[src/rtl/conway_pkg.sv]
// Shared types and helpers for the Life grid and its readout path.
package conway_pkg;

  // Readout sequencer states.
  typedef enum logic [1:0] {
    IDLE = 2'd0,
    SEND = 2'd1,
    DONE = 2'd2
  } readout_state_t;

  // Flat board packing: cell (r,c) lives at bit r*width+c.
  function automatic int cell_bit(input int r, input int c, input int width);
    return r * width + c;
  endfunction

endpackage

[src/rtl/board_readout.sv]
// Snapshot-and-stream readout: captures the board on start, then streams
// one row per valid/ready transfer, then pulses done for one cycle.
module board_readout
  import conway_pkg::*;
#(
  parameter int WIDTH  = 8,
  parameter int HEIGHT = 8,
  parameter int IDX_W  = (HEIGHT > 1) ? $clog2(HEIGHT) : 1
) (
  input  logic                    clk,
  input  logic                    rst_n,
  input  logic [WIDTH*HEIGHT-1:0] board_state,
  input  logic                    start,
  output logic                    busy,
  output logic                    row_valid,
  input  logic                    row_ready,
  output logic [WIDTH-1:0]        row_data,
  output logic [IDX_W-1:0]        row_index,
  output logic                    row_last,
  output logic                    done
);

  localparam logic [IDX_W-1:0] LAST_ROW = IDX_W'(HEIGHT - 1);

  readout_state_t          r_state;
  readout_state_t          w_state_next;
  logic [WIDTH*HEIGHT-1:0] r_snap;
  logic [IDX_W-1:0]        r_cnt;
  logic                    w_xfer;
  logic                    w_at_last;
  logic [WIDTH-1:0]        w_rows [HEIGHT];
  logic [WIDTH-1:0]        w_row_sel;

  // Unpack the snapshot into rows using the shared cell ordering.
  genvar gi, gc;
  generate
    for (gi = 0; gi < HEIGHT; gi++) begin : g_row
      for (gc = 0; gc < WIDTH; gc++) begin : g_col
        assign w_rows[gi][gc] = r_snap[cell_bit(gi, gc, WIDTH)];
      end
    end
  endgenerate

  assign w_xfer    = (r_state == SEND) && row_ready;
  assign w_at_last = (r_cnt == LAST_ROW);

  // Next-state decode; start only matters in IDLE.
  always_comb begin
    w_state_next = r_state;
    case (r_state)
      IDLE:    if (start) w_state_next = SEND;
      SEND:    if (w_xfer && w_at_last) w_state_next = DONE;
      DONE:    w_state_next = IDLE;
      default: w_state_next = IDLE;
    endcase
  end

  // State register.
  always_ff @(posedge clk or negedge rst_n) begin
    if (!rst_n) r_state <= IDLE;
    else        r_state <= w_state_next;
  end

  // Snapshot capture and row counter; the counter saturates at the last row.
  always_ff @(posedge clk or negedge rst_n) begin
    if (!rst_n) begin
      r_snap <= '0;
      r_cnt  <= '0;
    end else if ((r_state == IDLE) && start) begin
      r_snap <= board_state;
      r_cnt  <= '0;
    end else if (w_xfer && !w_at_last) begin
      r_cnt <= r_cnt + 1'b1;
    end
  end

  // Row mux selecting the snapshot row addressed by the counter.
  always_comb begin
    w_row_sel = '0;
    for (int h = 0; h < HEIGHT; h++) begin
      if (r_cnt == IDX_W'(h)) w_row_sel = w_rows[h];
    end
  end

  // Outputs decoded purely from registered state.
  assign busy      = (r_state != IDLE);
  assign row_valid = (r_state == SEND);
  assign row_data  = row_valid ? w_row_sel : '0;
  assign row_index = r_cnt;
  assign row_last  = row_valid && w_at_last;
  assign done      = (r_state == DONE);

endmodule
[config.mk]
export PLATFORM = ihp-sg13g2
export DESIGN_NAME = board_readout
export DESIGN_NICKNAME = d
export VERILOG_FILES = /design/src/rtl/conway_pkg.sv /design/src/rtl/board_readout.sv
export SDC_FILE = /design/constraint.sdc
export NUM_CORES = 1
export LEC_CHECK = 0
export ABC_AREA = 1
export ABC_CLOCK_PERIOD_IN_PS = 1200
export BUFFER_PORTS_ARGS = -buffer_cell sg13g2_buf_2
export CORE_MARGIN = 35
export CORE_UTILIZATION = 56
export CTS_BUF_LIST = sg13g2_buf_4 sg13g2_buf_8
export CTS_CLUSTER_SIZE = 8
export DETAILED_ROUTE_END_ITERATION = 12
export GPL_ROUTABILITY_DRIVEN = 0
export HOLD_SLACK_MARGIN = 0.02
export PLACE_DENSITY = 0.91
export SKIP_LAST_GASP = 1
export SYNTH_ARGS = -nofsm -noshare
export SYNTH_HDL_FRONTEND = slang
export SYNTH_SLANG_ARGS = --single-unit
[constraint.sdc]
create_clock -name clk -period 1.2 [get_ports clk]
set_input_delay 0.24 -clock clk [delete_from_list [all_inputs] [get_ports clk]]
set_output_delay 0.24 -clock clk [all_outputs]
set_load 0.01 [all_outputs]
; Word-level counts from Yosys, hierarchy flattened
; Index checks and enable logic that the tools add are counted.
[word_totals]
output_inout_bits = 15
word_cells = 40
ff_bits = 69
input_bits = 68
latchBits = 0
n_memories = 0
mem_bits_ro = 0
ram_bits = 0
[op_classes]
n_addsub = 1
muxes = 14
n_mul = 0
magnitude_cmp = 0
div = 0
n_eq_ne = 11
n_shift = 0
n_bitwise = 0
reduce_logical = 11
[op_table]
columns = op, n
row1 = 8-bit two-way mux, 9
row2 = 3-bit == test (second input constant), 4
row3 = 3-bit by 2-bit == test with 1-bit output (second input constant), 2
row4 = 3-bit two-way mux, 2
row5 = 1-bit logical AND, 5
row6 = 2-bit two-way mux, 2
row7 = 2-bit case mux with 2 select lines, 1
row8 = 2-bit nonzero test, 2
row9 = 3-bit by 1-bit adder with 3-bit output (second input constant), 1
row10 = 3-bit by 1-bit == test with 1-bit output (second input constant), 1
row11 = 3-bit logical NOT, 1
row12 = 2-bit by 1-bit == test with 1-bit output (second input constant), 1
row13 = 2-bit == test (second input constant), 1
row14 = 2-bit logical NOT, 1
row15 = 2-bit by 1-bit != test with 1-bit output (second input constant), 1
row16 = 2-bit != test (second input constant), 1
row17 = 2-bit AND reduction, 1
row18 = 1-bit logical NOT, 1

; Longest topological paths before layout
; Gate-level depths: netlist (run 1).
[logic_depth]
word_depth = 10
depth_mapped = 8
depth_no_buf = 8

; Least setup slack after synthesis (run 1)
; Ideal clock, no wire load.
[synth_path]
path_kind = register to output
startpoint = register r_cnt[1] (netlist: row_index[1])
endpoint = output row_data[1]
required_time_ps = 960
slack_ps = 127
arrival_ps = 833
path_buffers = 0
path_stages_with_launch = 9
cell_sequence = dfrbpq_1 > inv_1 > nor2_2 > nand2_1 > nor2b_1 > nor2_1 > nand2_1 > nor2_1 > nor2_1
[synth_via]
elab_chain_len = 10
word_cells_on_any_way = 17
classes_between = eq/ne: 7 / mux: 9 / reduce/logical: 1
[synth_rtl]
columns = element, line
row1 = from (decl), board_readout.sv:28  ; logic [IDX_W-1:0] r_cnt;
row2 = from (signal assigned), board_readout.sv:73  ; r_cnt <= r_cnt + 1'b1;
row3 = 3-bit logical NOT, board_readout.sv:81  ; if (r_cnt == IDX_W'(h)) w_row_sel = w_rows[h];
row4 = 8-bit two-way mux (7 in series), board_readout.sv:81
row5 = 8-bit two-way mux *, board_readout.sv:81
row6 = 8-bit two-way mux *, board_readout.sv:88  ; assign row_data = row_valid ? w_row_sel : '0;
row7 = to (decl), board_readout.sv:17  ; output logic [WIDTH-1:0] row_data,
; Mark *: on every way between the ends. The rest lies on a longest branch, timed or not.

; Worst setup path in the final report (run 1)
[layout_path]
startpoint = register r_cnt[2] (netlist: row_index[2])
endpoint = output row_data[7]
; Same word-level chain as after synthesis.

==> results_dict.tcl, run 1 <==
set metrics [dict create \
    status "finished with violations" \
    violations "max-fanout violations, negative setup slack" \
    combPwrFrac_pct 33.3 \
    cp_num_buf_inv 3 \
    cts_buffers 17 \
    critical_path_peak_fanout 7 \
    power.switching_mw 2.63 \
    critPathMostFrequentCell "buf_2" \
    fin_skew_ps 4.16 \
    slew_violations 0 \
    htreeDepth 4 \
    fin_area_um2 7820 \
    tritoncts "done" \
    ir_drop_uv 21000 \
    row_count 26 \
    die_x_um 174 \
    clockBufferDepth 2 \
    end_kind "output port" \
    fin_util_pct 76.4 \
    crit_required_ps 960 \
    well_tap_count 0 \
    p_leak_nw 221 \
    clockRootBuffer "buf_4" \
    intPower_mw 7.54 \
    worstPathCellList "inv_2 -> buf_2 -> nand3_1 -> nand2_1 -> nor2_1 -> a21oi_2 -> buf_2" \
    hold_class "primary input to register" \
    dp_worst_setup_slack_ps -33.1 \
    firstDrtPassIters 4 \
    crit_start "row_index[2]$_DFFE_PN0P_" \
    avgSynthCellArea_um2 19.0 \
    seqPwrFrac_pct 50.3 \
    ys_seq_area_share_pct 55.3 \
    synth_cell_types 24 \
    vias 2779 \
    cpMaxStageDelayCell "dfrbpq_2" \
    antenna_found_initial 0 \
    worstSetupStartpointType "register" \
    period_needed_ps 1480 \
    worst-path-stages 7 \
    criticalPathCategory "register to output port" \
    max_freq_mhz 676 \
    drc 0 \
    drtIter0Drc 158 \
    start_util_pct 59.7 \
    hold_viol 0 \
    clockPowerShare_pct 16.5 \
    rsz0062_at_grt "true" \
    ys_ff_latch 69 \
    max_stage_delay_ps 240 \
    fin_cells 468 \
    fin_crit_sh_pct 123 \
    crit_family "buffers and inverters" \
    wirelength_um 14200 \
    grtUsageTotal_pct 6.12 \
    powerDensity_nw_per_um2 1300 \
    grt_max_degree 17 \
    max_cap_violations 0 \
    n_antenna_cell 0 \
    drtAntennaViolNets 0 \
    routedWlPerCell_um 30.4 \
    clock_sinks 69 \
    hold_path_depth 2 \
    syn_inst 322 \
    setup_ws_ps -280 \
    r2r_start "r_state[0]$_DFFE_PN0P_" \
    placedCellCount 431 \
    hp-start "start" \
    vias_per_cell 5.94 \
    fin_hold_ws_ps 72.7 \
    syn_area_um2 6110 \
    grt_pass1_vias 2753 \
    fanout_violations 1 \
    clk_latency_ps 340 \
    layout_common_cells "buf_2 (95), dfrbpq_1 (66), mux2_1 (58)" \
    setup_viol 9 \
    grt_pass1_wl_um 20300 \
    slew_headroom_pct 89.9 \
    path_clk_slew_ps 30 \
    tightest_slew_ps 254 \
    reg2reg_depth 5 \
    yosysWarnings 1 \
    die-area_um2 30400 \
    port_buffers 82 \
    ios 83 \
    area_delta_synth_final_pct 28.0 \
    switching_share_pct 25.9 \
    final_common_cell "buf_2" \
    overflow 0 \
    drive_above_1_share_pct 34.4 \
    syn-num-nets 390 \
    worstPathArrival_ps 1240 \
    hpwl_um 11000 \
    placed_cell_area_um2 7020 \
    nets 527 \
    core_um2 10200 \
    hold_buffers 0 \
    fp.dieH_um 174 \
]
-- cells in the mapped netlist --
| master | count | area [µm²] |
|---|---|---|
| dfrbpq_1 | 69 | 3380 |
| nand2_1 | 60 | 435 |
| mux2_1 | 58 | 1050 |
| nor2_1 | 35 | 254 |
| nand3_1 | 28 | 254 |
| inv_1 | 12 | 65.3 |
| a21oi_1 | 11 | 99.8 |
| nor2b_1 | 10 | 90.7 |
| buf_4 | 8 | 116 |
| nor3_1 | 7 | 63.5 |
| nor2_2 | 6 | 65.3 |
| buf_2 | 4 | 36.3 |
| o21ai_1 | 3 | 27.2 |
| a21oi_2 | 1 | 14.5 |
| a22oi_1 | 1 | 10.8 |
| and2_1 | 1 | 9.07 |
| buf_1 | 1 | 7.26 |
| buf_16 | 1 | 45.4 |
| buf_8 | 1 | 23.6 |
| inv_2 | 1 | 7.26 |
| inv_8 | 1 | 18.1 |
| nand2_2 | 1 | 10.9 |
| nand2b_1 | 1 | 9.07 |
| nor3_2 | 1 | 16.3 |
-- flip-flops by register name, indices dropped and copies added, names as in the netlist --
name       flops
r_state        2
row_index      3
r_snap        64
-- layer usage --
metal / share of wire, % / global-route usage [%] / routed length [µm]
Metal2: 50 / 14.4 / 7170
Metal3: 45 / 10.3 / 6440
Metal4: 3.8 / 0.0994 / 537
Metal5: 0.50 / 0 / 71
-- path summary, 6_finish.rpt --
kind | slack, ps | end
worst min register to register | 290 | r_snap[10]$_DFFE_PN0P_
worst max-delay path | -280 | row_data[7]
worst max register to register | 160 | r_snap[16]$_DFFE_PN0P_
min in group asynchronous | 150 | r_snap[31]$_DFFE_PN0P_
worst min-delay path | 70 | row_index[2]$_DFFE_PN0P_
max in group asynchronous | 730 | r_state[0]$_DFFE_PN0P_
-- power by group through the flow --
| stage | Sequential (mW) | Clock (mW) | Combinational [mW] |
|---|---|---|---|
| after floorplan | 4.96 | 0 | 2.01 |
| after global placement | 5.09 | 0 | 2.78 |
| after detailed placement | 5.12 | 0 | 2.87 |
| after CTS | 5.11 | 1.70 | 3.17 |
| after global routing | 5.20 | 1.79 | 3.66 |
| final | 5.12 | 1.68 | 3.39 |
-- final cells by class --
cell class	instances	area (µm²)
fill	406	2410
timing repair buffer	133	1400
clock buffer	17	392
clock inverter	11	59.9
sequential	69	3390
inverter	14	94.3
multi-input combinational	224	2490
-- worst register-to-register path, delay by kind of cell (launching register included) --
family	cells	stage delay (ps)
flops	1	210
simple gates	2	250
mux	1	160
buf+inv	2	320
-- logic make-up after synthesis --
kind of cell	Yosys count	synth area share [%]
muxes	58	17.2
and+or+nand+nor	150	19.8
DFF	69	55.3
buffers and inverters	29	5.22
AOI/OAI and AO/OA	16	2.49
-- metrics by stage --
stage | power [mW] | setup TNS (ps)
3_3_place_gp | 7.87 | 0
2_1_floorplan | 6.97 | 0
6_report | 10.2 | -2370
3_5_place_dp | 7.99 | -64.9
4_1_cts | 9.98 | -2260
5_1_grt | 10.6 | -3160
-- repair_timing --
action	in CTS	in global routing
gates resized for setup	23	14
endpoints found under the setup margin	9	10
pin swaps	13	12
setup buffers	7	2
gates cloned	0	0
No activity file was read; power rests on OpenSTA's default activity.
==> inputs of run 2 (changes only) <==
--- a/config.mk
+++ b/config.mk
@@ -7,15 +7,17 @@
 export LEC_CHECK = 0
 export ABC_AREA = 1
 export ABC_CLOCK_PERIOD_IN_PS = 1200
-export BUFFER_PORTS_ARGS = -buffer_cell sg13g2_buf_2
+export BUFFER_PORTS_ARGS = -buffer_cell sg13g2_buf_1
+export CELL_PAD_IN_SITES_DETAIL_PLACEMENT = 0
+export CELL_PAD_IN_SITES_GLOBAL_PLACEMENT = 1
 export CORE_MARGIN = 35
-export CORE_UTILIZATION = 56
+export CORE_UTILIZATION = 45
 export CTS_BUF_LIST = sg13g2_buf_4 sg13g2_buf_8
 export CTS_CLUSTER_SIZE = 8
 export DETAILED_ROUTE_END_ITERATION = 12
 export GPL_ROUTABILITY_DRIVEN = 0
 export HOLD_SLACK_MARGIN = 0.02
-export PLACE_DENSITY = 0.91
+export PLACE_DENSITY = 0.9
 export SKIP_LAST_GASP = 1
 export SYNTH_ARGS = -nofsm -noshare
 export SYNTH_HDL_FRONTEND = slang
==> results_dict.tcl, run 2 (synthesis results as in run 1) <==
set metrics [dict create \
    criticalPathCategory "register to output port" \
    combPwrFrac_pct 32.2 \
    tightest_slew_ps 241 \
    r2r-end "row_index[1]$_DFFE_PN0P_" \
    hp-start "board_state[57]" \
    switching_share_pct 26.3 \
    grt_max_degree 17 \
    clockRootBuffer "buf_4" \
    fin_cells 477 \
    wirelength_um 14100 \
    rsz0062_at_grt "true" \
    clock_sinks 69 \
    fin_util_pct 58.8 \
    max_freq_mhz 662 \
    p_leak_nw 393 \
    setup_viol 9 \
    dp_worst_setup_slack_ps -25.4 \
    fill_cells 696 \
    crit_required_ps 960 \
    hold_end "r_snap[57]$_DFFE_PN0P_" \
    tritoncts "done" \
    die_x_um 187 \
    worstSetupStartpointType "register" \
    grt_pass1_vias 2842 \
    hpwl_um 11200 \
    worstPathArrival_ps 1270 \
    fin_skew_ps 2.14 \
    start_util_pct 46.4 \
    overflow 0 \
    nets 536 \
    ios 83 \
    drc 0 \
    grtUsageTotal_pct 5.43 \
    n_antenna_cell 0 \
    placedCellCount 437 \
    seqPwrFrac_pct 51.1 \
    largest_register_ffs 64 \
    clockBufferDepth 2 \
    max_cap_violations 0 \
    path_clk_slew_ps 30 \
    seq_area_um2 3390 \
    firstDrtPassIters 4 \
    critical_path_peak_fanout 4 \
    final_common_cell "buf_1" \
    row_count 30 \
    hold_buffers 0 \
    core_um2 13200 \
    die-area_um2 34800 \
    period_needed_ps 1510 \
    reg2reg_depth 10 \
    violations "max-fanout violations, negative setup slack" \
    power.switching_mw 2.65 \
    hold_path_depth 3 \
    routedWlPerCell_um 29.5 \
    ir_drop_uv 22800 \
    r2r_setup_slack_ps 120 \
    grt_pass1_wl_um 20300 \
    r2r_start "row_index[0]$_DFFE_PN0P_" \
    vias_per_cell 5.64 \
    fp.dieH_um 187 \
    slew_violations 0 \
    hold_viol 0 \
    fanout_violations 1 \
    top_register "r_snap" \
    status "finished with violations" \
    well_tap_count 0 \
    cts_buffers 17 \
    powerDensity_nw_per_um2 1300 \
    end_kind "output port" \
    port_buffers 82 \
    multiInputGateArea_um2 2540 \
    antenna_found_initial 0 \
    intPower_mw 7.42 \
    drtIter0Drc 98 \
    vias 2688 \
    drive_above_1_share_pct 21.4 \
    fin_crit_sh_pct 126 \
    htreeDepth 4 \
    drtAntennaViolNets 0 \
    area_delta_synth_final_pct 26.8 \
    hold_class "primary input to register" \
    setup_ws_ps -311 \
    layout_common_cells "buf_1 (103), dfrbpq_1 (66), mux2_1 (58)" \
    slew_headroom_pct 90.4 \
    clockPowerShare_pct 16.7 \
    clk_latency_ps 330 \
]
## run 2: cell count changes in the layout (fill, tap and decap cells not counted), sizes merged
cell	change
buf	+9
## run 2: worst max-delay path, stage by stage, from the launching register on
cell,delay [ps]
dfrbpq_2,220
buf_2,90
nand2_2,90
nor2_2,120
buf_8,110
nand2_2,50
nand2_2,40
nor2_2,50
a21oi_2,70
buf_2,110
## run 2: what timing repair did
action                     CTS  global route
resized for setup           20            41
setup endpoints to repair    9             9
pin swaps                   11            16
hold endpoints to repair     0             0
setup buffers                8             4
## run 2: per-layer routing
metal   track usage, %  share of wire [%]  wire length, µm
Metal3            8.71                 45             6270
Metal2            13.5                 53             7400
Metal4               0                2.7              386
Metal5               0                  0                0
## run 2: area by class of cell
| class | count | area share, % |
|---|---|---|
| Sequential cell | 69 | 43.7 |
| Timing Repair Buffer | 142 | 16.4 |
| Clock buffer | 17 | 5.06 |
| Clock inverter | 11 | 0.772 |
| Inverter | 14 | 1.36 |
| Multi-Input combinational cell | 224 | 32.7 |
## run 2: how the worst max path moves through the flow
stage                             startpoint           to  slack [ps]  depth (start not counted)
CTS                 row_index[0]$_DFFE_PN0P_  row_data[1]        -290                          9
floorplan           row_index[1]$_DFFE_PN0P_  row_data[1]         130                          8
finish              row_index[0]$_DFFE_PN0P_  row_data[0]        -310                          9
global placement    row_index[2]$_DFFE_PN0P_  row_data[3]         -20                          7
detailed placement  row_index[2]$_DFFE_PN0P_  row_data[2]         -30                          8
global route        row_index[0]$_DFFE_PN0P_  row_data[0]        -400                          9
## run 2: stage by stage
step,power [mW],TNS (ps),instance area (µm²),hold WS [ps]
floorplan,6.97,0,6110,269
global placement,7.84,-27.9,6910,289
detailed placement,7.92,-73.0,6910,290
CTS,9.78,-2350,7470,75.4
global route,10.6,-3410,7750,52.8
finish,10.1,-2580,7750,81.8
## run 2: power groups by stage
| stage | combinational, mW | clock [mW] | sequential (mW) |
|---|---|---|---|
| after floorplan | 2.01 | 0 | 4.96 |
| after global placement | 2.71 | 0 | 5.13 |
| after detailed placement | 2.77 | 0 | 5.15 |
| after CTS | 2.94 | 1.70 | 5.14 |
| after global routing | 3.52 | 1.81 | 5.24 |
| final | 3.25 | 1.68 | 5.15 |
